## src/rtl/result_formatter_if.sv

```systemverilog
// result_formatter_if: word-in / byte-out stb/ack bundle.
// slave = formatter side, master = upstream + downstream side.
//
// Signals:
//   input_stb/input_data/input_ack    32-bit signed result handshake
//   output_stb/output_data/output_ack ASCII byte stream handshake
interface result_formatter_if;

    logic        input_stb;
    logic [31:0] input_data;
    logic        input_ack;
    logic        output_stb;
    logic [7:0]  output_data;
    logic        output_ack;

    modport slave (
        input  input_stb,
        input  input_data,
        input  output_ack,
        output input_ack,
        output output_stb,
        output output_data
    );

    modport master (
        output input_stb,
        output input_data,
        output output_ack,
        input  input_ack,
        input  output_stb,
        input  output_data
    );

endinterface

```

## src/rtl/result_formatter.sv

```systemverilog
// result_formatter: renders a 32-bit signed result as ASCII decimal
// ('-', digits without leading zeros, optional terminator) on a byte stream.
//
// Ports:
//   CLK      rising-edge clock
//   RST      asynchronous active-low reset
//   bus      result_formatter_if.slave
//            input_stb/input_data/input_ack    : word capture handshake
//            output_stb/output_data/output_ack : character stream
// Parameters:
//   TERM_CHAR  terminator byte appended after the digits
//   EMIT_TERM  1 = append TERM_CHAR, 0 = digits only
module result_formatter #(
    parameter logic [7:0] TERM_CHAR = 8'h0A,
    parameter bit         EMIT_TERM = 1'b1
) (
    input  logic              CLK,
    input  logic              RST,
    result_formatter_if.slave bus
);

    typedef enum logic [1:0] {
        IDLE,
        CONVERT,
        EMIT
    } state_t;

    // registered state
    state_t      r_state;
    logic        r_sign;
    logic [31:0] r_mag;
    logic [39:0] r_bcd;
    logic [4:0]  r_cnt;
    logic [3:0]  r_len;
    logic [3:0]  r_idx;
    logic [7:0]  r_buf [12];
    logic        r_in_ack;
    logic        r_out_stb;
    logic [7:0]  r_out_data;

    // next-state values
    state_t      w_state_nxt;
    logic        w_sign_nxt;
    logic [31:0] w_mag_nxt;
    logic [39:0] w_bcd_nxt;
    logic [4:0]  w_cnt_nxt;
    logic [3:0]  w_len_nxt;
    logic [3:0]  w_idx_nxt;
    logic        w_load;
    logic        w_in_ack_nxt;
    logic        w_out_stb_nxt;
    logic [7:0]  w_out_data_nxt;

    // double-dabble datapath
    logic [39:0] w_bcd_adj;
    logic [39:0] w_bcd_shift;
    logic [31:0] w_mag_shift;

    // character sequence builder
    logic [3:0]  w_msd;
    logic [3:0]  w_k;
    logic [3:0]  w_nd;
    logic [3:0]  w_len;
    logic [3:0]  w_pos;
    logic [3:0]  w_dig;
    logic [7:0]  w_seq [12];

    assign bus.input_ack   = r_in_ack;
    assign bus.output_stb  = r_out_stb;
    assign bus.output_data = r_out_data;

    // One double-dabble step: correct nibbles >=5, then shift {bcd, mag}.
    always_comb begin
        w_bcd_adj = r_bcd;
        for (int d = 0; d < 10; d++) begin
            if (r_bcd[4*d +: 4] >= 4'd5) begin
                w_bcd_adj[4*d +: 4] = r_bcd[4*d +: 4] + 4'd3;
            end
        end
        {w_bcd_shift, w_mag_shift} = {w_bcd_adj, r_mag} << 1;
    end

    // Build the string from the BCD value produced by the final shift.
    // The highest nonzero nibble wins; all-zero leaves index 0 -> "0".
    always_comb begin
        w_msd = 4'd0;
        for (int d = 0; d < 10; d++) begin
            if (w_bcd_shift[4*d +: 4] != 4'd0) begin
                w_msd = 4'(d);
            end
        end
        w_k   = {3'b000, r_sign};
        w_nd  = w_msd + 4'd1;
        w_len = w_k + w_nd + (EMIT_TERM ? 4'd1 : 4'd0);
        w_pos = 4'd0;
        w_dig = 4'd0;
        for (int i = 0; i < 12; i++) begin
            w_pos    = 4'(i);
            w_dig    = 4'd0;
            w_seq[i] = 8'h00;
            if (w_pos < w_k) begin
                w_seq[i] = 8'h2D;
            end else if ((w_pos - w_k) < w_nd) begin
                w_dig    = w_msd - (w_pos - w_k);
                w_seq[i] = 8'h30 + {4'h0, w_bcd_shift[{w_dig, 2'b00} +: 4]};
            end else if (EMIT_TERM && ((w_pos - w_k) == w_nd)) begin
                w_seq[i] = TERM_CHAR;
            end
        end
    end

    // FSM next-state and outputs
    always_comb begin
        w_state_nxt    = r_state;
        w_sign_nxt     = r_sign;
        w_mag_nxt      = r_mag;
        w_bcd_nxt      = r_bcd;
        w_cnt_nxt      = r_cnt;
        w_len_nxt      = r_len;
        w_idx_nxt      = r_idx;
        w_load         = 1'b0;
        w_in_ack_nxt   = 1'b0;
        w_out_stb_nxt  = r_out_stb;
        w_out_data_nxt = r_out_data;

        unique case (r_state)
            IDLE: begin
                if (bus.input_stb) begin
                    w_sign_nxt   = bus.input_data[31];
                    w_mag_nxt    = bus.input_data[31]
                                 ? (32'd0 - bus.input_data)
                                 : bus.input_data;
                    w_bcd_nxt    = 40'd0;
                    w_cnt_nxt    = 5'd0;
                    w_in_ack_nxt = 1'b1;
                    w_state_nxt  = CONVERT;
                end
            end

            CONVERT: begin
                w_bcd_nxt = w_bcd_shift;
                w_mag_nxt = w_mag_shift;
                w_cnt_nxt = r_cnt + 5'd1;
                if (r_cnt == 5'd31) begin
                    w_load         = 1'b1;
                    w_len_nxt      = w_len;
                    w_idx_nxt      = 4'd0;
                    w_out_stb_nxt  = 1'b1;
                    w_out_data_nxt = w_seq[0];
                    w_state_nxt    = EMIT;
                end
            end

            EMIT: begin
                if (r_out_stb && bus.output_ack) begin
                    if ((r_idx + 4'd1) == r_len) begin
                        w_out_stb_nxt  = 1'b0;
                        w_out_data_nxt = 8'h00;
                        w_idx_nxt      = 4'd0;
                        w_state_nxt    = IDLE;
                    end else begin
                        w_idx_nxt      = r_idx + 4'd1;
                        w_out_data_nxt = r_buf[r_idx + 4'd1];
                    end
                end
            end

            default: begin
                w_state_nxt = IDLE;
            end
        endcase
    end

    // state register
    always_ff @(posedge CLK or negedge RST) begin
        if (!RST) begin
            r_state    <= IDLE;
            r_sign     <= 1'b0;
            r_mag      <= 32'd0;
            r_bcd      <= 40'd0;
            r_cnt      <= 5'd0;
            r_len      <= 4'd0;
            r_idx      <= 4'd0;
            r_in_ack   <= 1'b0;
            r_out_stb  <= 1'b0;
            r_out_data <= 8'h00;
        end else begin
            r_state    <= w_state_nxt;
            r_sign     <= w_sign_nxt;
            r_mag      <= w_mag_nxt;
            r_bcd      <= w_bcd_nxt;
            r_cnt      <= w_cnt_nxt;
            r_len      <= w_len_nxt;
            r_idx      <= w_idx_nxt;
            r_in_ack   <= w_in_ack_nxt;
            r_out_stb  <= w_out_stb_nxt;
            r_out_data <= w_out_data_nxt;
        end
    end

    // character buffer, loaded once per number
    always_ff @(posedge CLK or negedge RST) begin
        if (!RST) begin
            for (int i = 0; i < 12; i++) begin
                r_buf[i] <= 8'h00;
            end
        end else if (w_load) begin
            for (int i = 0; i < 12; i++) begin
                r_buf[i] <= w_seq[i];
            end
        end
    end

endmodule

```

## src/flat_wrapper.sv

```systemverilog
// flat-port wrapper written by rule: the top's interface ports become plain ports
module result_formatter_flat 
#(
    parameter logic [7:0] TERM_CHAR = 8'h0A,
    parameter bit         EMIT_TERM = 1'b1
)
  (CLK, RST, bus_input_stb, bus_input_data, bus_output_ack, bus_input_ack, bus_output_stb, bus_output_data);
  result_formatter_if bus_i ();
  input  logic CLK;
  input  logic RST;
  input wire logic [$bits(bus_i.input_stb)-1:0] bus_input_stb;
  input wire logic [$bits(bus_i.input_data)-1:0] bus_input_data;
  input wire logic [$bits(bus_i.output_ack)-1:0] bus_output_ack;
  output wire logic [$bits(bus_i.input_ack)-1:0] bus_input_ack;
  output wire logic [$bits(bus_i.output_stb)-1:0] bus_output_stb;
  output wire logic [$bits(bus_i.output_data)-1:0] bus_output_data;
  assign bus_i.input_stb = bus_input_stb;
  assign bus_i.input_data = bus_input_data;
  assign bus_i.output_ack = bus_output_ack;
  assign bus_input_ack = bus_i.input_ack;
  assign bus_output_stb = bus_i.output_stb;
  assign bus_output_data = bus_i.output_data;
  result_formatter #(.TERM_CHAR(TERM_CHAR), .EMIT_TERM(EMIT_TERM)) u_core (.CLK(CLK), .RST(RST), .bus(bus_i));
endmodule
```

## config.mk

```make
export PLATFORM = ihp-sg13g2
export DESIGN_NAME = result_formatter_flat
export DESIGN_NICKNAME = d
export VERILOG_FILES = /design/src/rtl/result_formatter_if.sv /design/src/rtl/result_formatter.sv /design/src/flat_wrapper.sv
export SDC_FILE = /design/constraint.sdc
export NUM_CORES = 1
export LEC_CHECK = 0
export BUFFER_PORTS_ARGS = -buffer_cell sg13g2_buf_4
export CORE_ASPECT_RATIO = 0.5
export CORE_MARGIN = 24
export CORE_UTILIZATION = 45
export DETAILED_ROUTE_END_ITERATION = 8
export PLACE_DENSITY_LB_ADDON = 0.12
export SKIP_LAST_GASP = 1
export SLEW_MARGIN = 0
export SYNTH_ARGS = -nofsm -noshare
export SYNTH_HDL_FRONTEND = slang
export SYNTH_SLANG_ARGS = --single-unit
```

## constraint.sdc

```tcl
create_clock -name CLK -period 2.3 [get_ports CLK]
set_input_delay 0.46 -clock CLK [delete_from_list [all_inputs] [get_ports CLK]]
set_output_delay 0.46 -clock CLK [all_outputs]
set_load 0.02 [all_outputs]
```

==> results of run 1 <==
-- layer usage --
metal / track usage (%) / part of all wire, %
Metal2: 19.8 / 48
Metal3: 14.9 / 49
Metal5: 0 / 0.11
Metal4: 0.106 / 2.9
-- Yosys cell counts --
library cell and instances:
a21o_1 23, a21oi_1 58, a221oi_1 16, a22oi_1 107
and2_1 13, and3_1 6, and4_1 3, buf_1 90
buf_16 3, buf_2 25, buf_4 21, buf_8 6
dfrbpq_1 151, inv_1 98, mux2_1 63, mux2_2 2
mux4_1 38, nand2_1 93, nand2_2 1, nand2b_1 37
nand3_1 12, nand3b_1 6, nand4_1 5, nor2_1 77
nor2_2 1, nor2b_1 19, nor3_1 25, nor3_2 1
nor4_1 10, nor4_2 3, o21ai_1 143, or2_1 16
or2_2 3, or3_1 5, or4_1 3, or4_2 1
tielo 1, xnor2_1 29, xor2_1 24
-- worst max-delay path, cell delays in order (launching register included) --
cell	delay [ns]
dfrbpq_1	0.20
o21ai_1	0.12
xnor2_1	0.19
buf_1	0.12
nor2_1	0.07
o21ai_1	0.10
a221oi_1	0.25
buf_1	0.14
xnor2_1	0.13
buf_8	0.12
buf_8	0.08
mux2_1	0.17
mux4_1	0.24
a221oi_1	0.16
a21oi_1	0.06
-- per-stage QoR --
stage                     util [%]  total power, mW  hold slack, ns  area, um2  std cells
after floorplan                  -             11.8           0.260      19300       1239
after global placement        47.9             13.8           0.274      20100       1334
after detailed placement      47.9             13.9           0.276      20100       1334
after CTS                     53.4             18.2           0.282      22400       1394
after global routing          54.1             19.5           0.293      22700       1420
final                         54.1             18.6           0.280      22700       1420
-- sequential cells by signal, summed over array words and instances (netlist names) --
| signal | cells |
|---|---|
| u_core.r_state | 2 |
| u_core.r_bcd | 40 |
| u_core.r_cnt | 5 |
| u_core.r_idx | 4 |
| u_core.r_sign | 1 |
| u_core.r_buf | 55 |
| u_core.bus.output_stb | 1 |
| u_core.r_mag | 32 |
| u_core.bus.input_ack | 1 |
| u_core.bus.output_data | 6 |
| u_core.r_len | 4 |
-- area by class of cell --
class                   count  area, um2
inverters                  98        533
clock buffers              49       2220
flip-flops and latches    151       7410
fillers                  2305      19300
repair buffers            268       2540
clock inverters             9       49.0
tie cells                   2       14.5
multi-input cells         843       9960
-- worst min-delay path by stage --
stage | startpoint | end | cells past startpoint
2_1_floorplan | u_core.r_buf[42] | u_core.r_buf[42] | 2
3_3_place_gp | u_core.r_cnt[4] | u_core.r_cnt[4] | 2
3_5_place_dp | u_core.r_buf[93] | u_core.r_buf[93] | 1
4_1_cts | u_core.r_buf[93] | u_core.r_buf[93] | 1
5_1_grt | u_core.r_buf[93] | u_core.r_buf[93] | 1
6_report | u_core.r_buf[50] | u_core.r_buf[50] | 2
-- report_power, final --
part	internal (mW)	switching, mW
clock network	3.09	1.13
logic	4.73	4.71
registers	4.51	0.418
total	12.3	6.25
-- timing repair --
action | CTS | global route
resized for setup | 1 | 31
endpoints found under the hold margin | 0 | 0
pin swaps | 2 | 19
setup buffers | 2 | 26
setup endpoints to repair | 2 | 38
-- logic make-up after synthesis --
family | Yosys count
flops | 151
buf+inv | 243
other cells | 1
simple gates | 340
mux | 103
compound gates | 347
xor+xnor | 53
==> results.md, run 1 <==
- Status: finished with violations
- Failing checks: max-fanout violations
- CP arrival: about 2.4 ns
- Skew final: 0.00560 ns
- Simple-gate area share of the yosys netlist: 15.4%
- Post-synthesis sequential area ratio: roughly two fifths
- GR Overflow Total: 0
- CTS Buf Count: between 40 and 50
- Starting DRT DRC Count: ~640
- WL Metal3: between 20,000 and 25,000 um
- RR Startpoint: u_core.r_bcd[25]
- Final Critical Period: around 2.3 ns
- Netlist cell types: 39
- Crit-path max FO: 8
- CTS tree: done
- Flop2flop setup slack: roughly 0.033 ns
- Placement Setup Slack: -0.0217 ns
- Final hold vios: 0
- Most frequent cells in the layout: buf_1 (184), dfrbpq_1 (144), o21ai_1 (143)
- Core area: between 0.04 and 0.05 mm2
- Wire per inst: 30.5 um
- IO Count: 46
- Worst EP required: about 2.5 ns
- # Taps: 0
- Critical path destination: u_core.r_buf[81]
- Post-synthesis mux area share: 13.7%
- Global Route Usage Sum: approximately 8.6%
- Syn avg cell area: roughly 16 um2
- R2r worst-path depth: 14
- Largest cells by area after synthesis: dfrbpq_1 (38%), mux4_1 (7.5%), o21ai_1 (6.7%)
- HPWL Detailed: 34,200 um
- Site Rows: 38
- Skew-Pair Late Insertion Delay: approximately 0.29 ns
- Via count: between 9,000 and 10,000
- Global-route wire length before repair: around 67,000 um
- CTS Buffer Depth: 3
- Largest net degree at the start of global routing: 17
- Setup TNS: 0 ns
- Tcrit/Tclk final: a little over nine tenths
- Metal4 Wirelength: between 1000 and 1500 um
- Port bufs: 43
- # DRC: 0
- Fmax: 0.441 GHz
- Seq cells post-synth: 151
- Measured slew at the worst slew-check pin: between 0.4 and 0.5 ns
- Post-synthesis xor/xnor area fraction: 3.99%
- Area growth syn-to-layout: 18.0%
- Slew Limit Fails: 0
- Mapped cell area: ~0.019 mm2
- Clk sinks: between 150 and 200
- Synth top area share: 38.4%
- Mapped Cells: 1,238
- CTS clk-pin slew, worst paths: 0.02 ns
- Width of the die: between 300 and 400 um
- Die ar.: roughly 0.066 mm2
- Crit path kind: reg -> reg
- Final #Nets: around 1,400
- Fraction of layout cells with a size suffix above 1: roughly an eighth
- Number of global-route vias before repair: 9,786
- RSZ-0062 raised after global routing: yes
- Crit. Startpoint: u_core.r_bcd[25]
- Die H: 194 um
- Max-fanout violation count: 1
- Largest family of logic cells by synthesized area: compound AO/OA/AOI/OAI gates
- Leakage: between 1000 and 1500 nW
- Root buffer cell: buf_16
- Compound-Gate Fraction of Synth Area: a little under a fifth
- Yosys warnings: 1
- First-pass iteration count of the detailed router: 5
- GP Congestion: 0.495
- Hold Path Class: reg -> reg
- H-tree Lvls: 5
- Worst reg2reg endpoint: u_core.r_buf[81]
- Avg Vias per Cell: about 6.7
- Hold_buf cts: 0
- Routed wire length: roughly 43,000 um
- Starting Density: around 46%
- Area leader, netlist: dfrbpq_1
- Commonest non-fill, non-tap cell in the layout: buf_1
- Startpoint Class: flip-flop
- Crit. End Element: flip-flop
- Maximum vdd drop: approximately 16,000 uV
- Rel. slew slack: 84.0%
- Max Cap Viol: 0
- N_diodes: 0
- Setup ws final: about 0.033 ns
- PwrDens: between 800 and 900 mW/mm2
- Wire length on Metal2: ~21,000 um
- Initial antenna violation count: 0
- Setup-failing EPs final: 0
- Antenna-violating nets left: 0
No activity file was read; power rests on OpenSTA's default activity.
==> run 2, diff against run 1 <==
Settings changed: SETUP_SLACK_MARGIN set to 0.15.
==> run 2 against run 1 <==
- critical endpoint unchanged
- first-iteration DRC count fell by 1.3%
- non-clock buffer count is 54 higher
- flip-flop and latch count unchanged
- sequential share of layout area decreased by 1.0 points
- count of clock-buffer cells in the layout did not move
- critical path depth unchanged
- wire length is 3.1% higher
- via count rose by 3.6%
- the flow still finishes with violations (max-fanout violations)
- design area rose by 3.5%
- clock skew barely moved
- sequential power hardly changed
==> results.md, run 2 (same netlist as run 1, synthesis figures left out) <==
- Status: finished with violations
- Failing checks: max-fanout violations
- DP Cell Count: 1,334 (unchanged)
- Max-fanout violation count: 1 (unchanged)
- Skew final: 0.00558 ns (-0.0000145 ns)
- Root buffer cell: buf_16
- Global-route wire length before repair: 67,800 um (+1.4%)
- CTS clk-pin slew, worst paths: 0.02 ns (about the same)
- Switching share of total power: 33.4% (-0.18 points)
- Die ar.: 0.0662 mm2 (unchanged)
- PwrDens: 836 mW/mm2 (+2.2%)
- Reg power frac: 25.1% (-1.4 points)
- Worst EP required: 2.47 ns (about the same)
- Startpoint Class: flip-flop
- Slowest cell on the critical path: o21ai_1
- Wire per inst: 30.3 um (-0.70%)
- Final Critical Period: 2.28 ns (+0.00911 ns)
- Area growth syn-to-layout: 22.1%
- GP Congestion: 0.495 (unchanged)
- Top reg by flops: u_core.r_buf
- Crit-path max FO: 8 (unchanged)
- CP arrival: 2.44 ns (about the same)
- Maximum vdd drop: 16,100 uV (-2.0%)
- CTS Buffer Depth: 3 (unchanged)
- Leakage: 1330 nW (-2.5%)
- First-pass iteration count of the detailed router: 5 (unchanged)
- Site Rows: 38 (unchanged)
- Tcrit/Tclk final: 99.0% (+0.40 points)
- Max Cap Viol: 0 (unchanged)
- HPWL Detailed: 34,200 um (unchanged)
- # DRC: 0 (unchanged)
- Commonest non-fill, non-tap cell in the layout: buf_1
- Crit path kind: reg -> reg
- R2r worst-path depth: 14 (unchanged)
- Antenna-violating nets left: 0 (unchanged)
- Final hold vios: 0 (unchanged)
- Starting Density: 45.9% (unchanged)
- RR Startpoint: u_core.r_bcd[26]
- Largest incremental delay on the critical path: 0.25 ns (about the same)
- Hold Path Class: reg -> reg
- GR Overflow Total: 0 (unchanged)
- Setup-failing EPs final: 0 (unchanged)
- Largest regs: u_core.r_buf x55, u_core.r_bcd x40, u_core.r_mag x32
- Clock power frac: 21.5% (-1.2 points)
- CTS Buf Count: 49 (unchanged)
- # Taps: 0 (unchanged)
- Initial antenna violation count: 0 (unchanged)
- Avg Vias per Cell: 6.71 (-0.17%)
- Global Route Usage Sum: 8.68% (+0.12 points)
- Worst hold endpoint: u_core.r_buf[93]
- H-tree Lvls: 5 (unchanged)
- Total net switching power: 6.58 mW (+5.2%)
- Post-layout util: 56.1% (+1.9 points)
- Via count: 9,886 (+3.6%)
- Number of global-route vias before repair: 9,895 (+1.1%)
- Hold_buf cts: 0 (unchanged)
- Core area: 0.0420 mm2 (unchanged)
- Final #Nets: 1,503 (+3.7%)
- Starting DRT DRC Count: 630 (-1.3%)
- Flop2flop setup slack: 0.02 ns (about the same)
- Comb pwr share: 53.4% (+2.6 points)
- Internal: 13.1 mW (+6.1%)
- Skew-Pair Late Insertion Delay: 0.29 ns (about the same)
- IO Count: 46 (unchanged)
- N_diodes: 0 (unchanged)
- Critical path cell sequence: and2_1, o21ai_1, buf_1, nor2_1, and3_1, a221oi_1, buf_1, xnor2_1, buf_8, buf_16, mux2_1, mux4_1, a221oi_1, a21oi_1
- Measured slew at the worst slew-check pin: 0.399 ns (-0.00338 ns)
- Rel. slew slack: 84.1% (+0.13 points)
- Slew Limit Fails: 0 (unchanged)
- Fillers: 2,259 (-2.0%)
- Reg area: 0.00743 mm2 (+0.24%)
- RSZ-0062 raised after global routing: yes
- Min-delay src: u_core.r_buf[93]
- Die H: 194 um (unchanged)
- CTS tree: done
- Area of the multi-input gates: 0.0101 mm2 (+1.2%)
- Setup TNS: 0 ns (unchanged)
- Routed wire length: 44,600 um (+3.1%)
- Most frequent cells in the layout: buf_1 (216), o21ai_1 (143), dfrbpq_1 (134)
- Width of the die: 341 um (unchanged)
- Largest net degree at the start of global routing: 17 (unchanged)
- Crit. Startpoint: u_core.r_bcd[26]
- Clk sinks: 151 (unchanged)
- Fraction of layout cells with a size suffix above 1: 15.5% (+3.8 points)
- Crit. End Element: flip-flop
- Fmax: 0.439 GHz (-0.40%)
- Fin cells: 1,474 (+3.8%)
- Largest register FFs: 55 (unchanged)
- Worst reg2reg endpoint: u_core.r_buf[81]
- Port bufs: 43 (unchanged)
- Hold depth: 1 (-1)
-- run 2: power groups by stage --
stage          logic, mW  clock network [mW]  registers [mW]
2_1_floorplan       7.10                   0            4.69
3_3_place_gp        8.88                   0            4.90
3_5_place_dp        8.95                   0            4.92
4_1_cts             9.31                4.25            4.91
5_1_grt             11.2                4.38            5.00
6_report            10.5                4.22            4.93
-- run 2: metrics by stage --
stage | worst slack, ns | instance area (um2) | power, mW | hold WS, ns
after CTS | 0.124 | 22700 | 18.5 | 0.282
after global routing | -0.0495 | 23500 | 20.6 | 0.293
after global placement | -0.0350 | 20100 | 13.8 | 0.274
after floorplan | 0.182 | 19300 | 11.8 | 0.260
final | 0.0239 | 23500 | 19.7 | 0.280
after detailed placement | -0.0217 | 20100 | 13.9 | 0.276
-- run 2: area by class of cell --
type | instances | share of cell area (%)
repair buffers | 322 | 13.6
flip-flops and latches | 151 | 31.6
tie cells | 2 | 0.0617
inverters | 98 | 2.28
clock buffers | 49 | 9.44
multi-input cells | 843 | 42.8
clock inverters | 9 | 0.208
-- run 2: worst max-delay path, delay by kind of cell, from the launching register on --
family,cells,cell delay (ns)
buf+inv,4,0.48
xor+xnor,1,0.12
simple gates,3,0.25
flops,1,0.20
mux,2,0.41
compound gates,4,0.70
-- run 2: repair_timing --
| item | in CTS | in global routing |
|---|---|---|
| resized for setup | 20 | 89 |
| setup buffers | 33 | 49 |
| pin swaps | 20 | 55 |
| endpoints found under the setup margin | 23 | 49 |
-- run 2: how the worst max path moves through the flow --
stage	end	slack (ns)	cells after the start
6_report	u_core.r_buf[81]	0.02	14
5_1_grt	u_core.r_buf[81]	-0.05	14
2_1_floorplan	u_core.r_mag[30]	0.18	12
4_1_cts	u_core.r_buf[25]	0.12	13
3_5_place_dp	u_core.r_buf[18]	-0.02	13
3_3_place_gp	u_core.r_buf[18]	-0.03	13
-- run 2: routing by layer --
metal   routed length, um  vias up  track usage [%]
Metal1                  -     4931                -
Metal2              21600     4642             20.3
Metal3              21300      311             14.9
Metal4               1730        2            0.133
Metal5                  9        -                0
==> run 3, diff against run 2 <==
Settings changed: REMOVE_ABC_BUFFERS set to 1.
==> run 3 against run 2 <==
- the flow still finishes with violations (max-fanout violations)
- first-iteration DRC count down 4.0%
- non-clock buffer count down 19
- wire length down 3.3%
- clock power about the same
- clock skew up 0.0015 ns
- sequential share of layout area up 0.33 points
- cell count down 1.3%
- critical path type unchanged
- largest power group unchanged
==> results.md, run 3 (same netlist as run 1, synthesis figures left out) <==
- Tcrit/Tclk final: 95.1% (-3.9 points)
- Port bufs: 43 (unchanged)
- Wire per inst: 29.7 um (-2.1%)
- Fraction of layout cells with a size suffix above 1: 15.0% (-0.55 points)
- Max Cap Viol: 0 (unchanged)
- Top reg by flops: u_core.r_buf
- Failing checks: max-fanout violations
- Final hold vios: 0 (unchanged)
- Final #Nets: 1,484 (-1.3%)
- Wire length on Metal2: 21,100 um (-2.0%)
- Slew Limit Fails: 0 (unchanged)
- GR Overflow Total: 0 (unchanged)
- HPWL Detailed: 33,900 um (-0.73%)
- Number of global-route vias before repair: 9,844 (-0.52%)
- Placement Setup Slack: 0.00633 ns (+0.0280 ns)
- Post-layout power: 19.6 mW (-0.56%)
- Worst EP required: 2.47 ns (about the same)
- IO Count: 46 (unchanged)
- Core area: 0.0420 mm2 (unchanged)
- Top sig layer: Metal5
- Starting DRT DRC Count: 605 (-4.0%)
- Maximum vdd drop: 27,300 uV (+70%)
- Crit. End Element: flip-flop
- Global Route Usage Sum: 8.48% (-0.20 points)
- Fmax: 0.457 GHz (+4.1%)
- Area growth syn-to-layout: 20.8%
- Status: finished with violations
- Initial antenna violation count: 0 (unchanged)
- CTS tree: done
- Skew-Pair Late Insertion Delay: 0.29 ns (about the same)
- RSZ-0062 raised after global routing: yes
- Starting Density: 45.9% (unchanged)
- Largest regs: u_core.r_buf x55, u_core.r_bcd x40, u_core.r_mag x32
- Hold depth: 2 (+1)
- Via count: 9,630 (-2.6%)
- R2r worst-path depth: 13 (-1)
- Clk sinks: 151 (unchanged)
- # Taps: 0 (unchanged)
- Rel. slew slack: 74.4% (-9.7 points)
- Hold Path Class: reg -> reg
- CTS Buffer Depth: 3 (unchanged)
- Avg Vias per Cell: 6.62 (-1.3%)
- Leakage: 1340 nW (+0.68%)
- Setup ws final: 0.113 ns (+0.0892 ns)
- Largest register FFs: 55 (unchanged)
- Final Critical Period: 2.19 ns (-0.0892 ns)
- Setup-failing EPs final: 0 (unchanged)
- Most frequent cells in the layout: buf_1 (194), o21ai_1 (143), dfrbpq_1 (137)
- CTS Buf Count: 49 (unchanged)
- Metal4 Wirelength: 1290 um (-25%)
- PwrDens: 840 mW/mm2 (+0.54%)
- Skew final: 0.00704 ns (+0.00146 ns)
- Routed wire length: 43,100 um (-3.3%)
- N_diodes: 0 (unchanged)
- CTS clk-pin slew, worst paths: 0.02 ns (about the same)
- WL Metal3: 20,700 um (-3.0%)
- GP Congestion: 0.476 (-3.8%)
- Site Rows: 38 (unchanged)
- Die H: 194 um (unchanged)
- Measured slew at the worst slew-check pin: 0.643 ns (+0.244 ns)
- Antenna-violating nets left: 0 (unchanged)
- Largest net degree at the start of global routing: 17 (unchanged)
- Max-fanout violation count: 1 (unchanged)
- # DRC: 0 (unchanged)
- Root buffer cell: buf_16
- Crit-path max FO: 6 (-2)
- Startpoint Class: flip-flop
- H-tree Lvls: 5 (unchanged)
- Global-route wire length before repair: 65,900 um (-2.8%)
- CP arrival: 2.35 ns (-0.09 ns)
- First-pass iteration count of the detailed router: 5 (unchanged)
- Commonest non-fill, non-tap cell in the layout: buf_1
- Crit path kind: reg -> reg
- Width of the die: 341 um (unchanged)
- Die ar.: 0.0662 mm2 (unchanged)
-- run 3: area by class of cell --
type                       count  area, um2
sequential                   151       7420
multi-input combinational    843      10000
inverter                      98        537
fill                        2295      18700
timing repair buffer         303       3000
clock buffer                  49       2220
clock inverter                 9       49.0
tie                            2       14.5
-- run 3: what timing repair did --
| action | 4_1_cts | 5_1_grt |
|---|---|---|
| hold buffers | 0 | 0 |
| pin swaps | 11 | 36 |
| setup buffers | 11 | 45 |
| gates resized for setup | 10 | 79 |
| endpoints found under the setup margin | 42 | 48 |
-- run 3: final timing paths --
check | start | to | slack, ns
min reg2reg | u_core.r_buf[25] | u_core.r_buf[25] | 0.28
max | u_core.r_bcd[9] | u_core.r_buf[81] | 0.11
max in group asynchronous | RST | u_core.r_buf[88] | 1.26
min in group asynchronous | RST | u_core.r_bcd[33] | 0.56
max reg2reg | u_core.r_bcd[9] | u_core.r_buf[81] | 0.11
min | u_core.r_buf[25] | u_core.r_buf[25] | 0.28
-- run 3: where the power goes --
| group | switching (mW) | internal (mW) | total [mW] |
|---|---|---|---|
| registers | 0.403 | 4.51 | 4.92 |
| logic | 5.01 | 5.43 | 10.4 |
| clock network | 1.10 | 3.09 | 4.20 |
-- run 3: metal layers --
layer | vias to the layer above | track usage (%)
Metal2 | 4493 | 19.6
Metal4 | 3 | 0.0465
Metal3 | 233 | 14.8
Metal1 | 4901 | -
Metal5 | - | 0
-- run 3: metrics by stage --
stage	hold slack (ns)	setup TNS, ns	util [%]	cell area [um2]	std cells
floorplan	0.260	-95.82	-	17800	1094
global placement	0.272	-0.00663	47.9	20100	1341
detailed placement	0.277	0	47.9	20100	1341
CTS	0.283	0	53.7	22500	1410
global route	0.296	0	55.4	23300	1455
finish	0.283	0	55.4	23300	1455
-- run 3: critical path, stage by stage (launching register included) --
cell and delay (ns):
dfrbpq_2 0.20, o21ai_1 0.13, xor2_1 0.21, nand2_1 0.10, a21o_2 0.17, a221oi_1 0.15, buf_2 0.13, xnor2_1 0.11
buf_4 0.15, buf_1 0.08, mux2_1 0.18, mux4_1 0.24, a221oi_1 0.15, a21oi_1 0.05
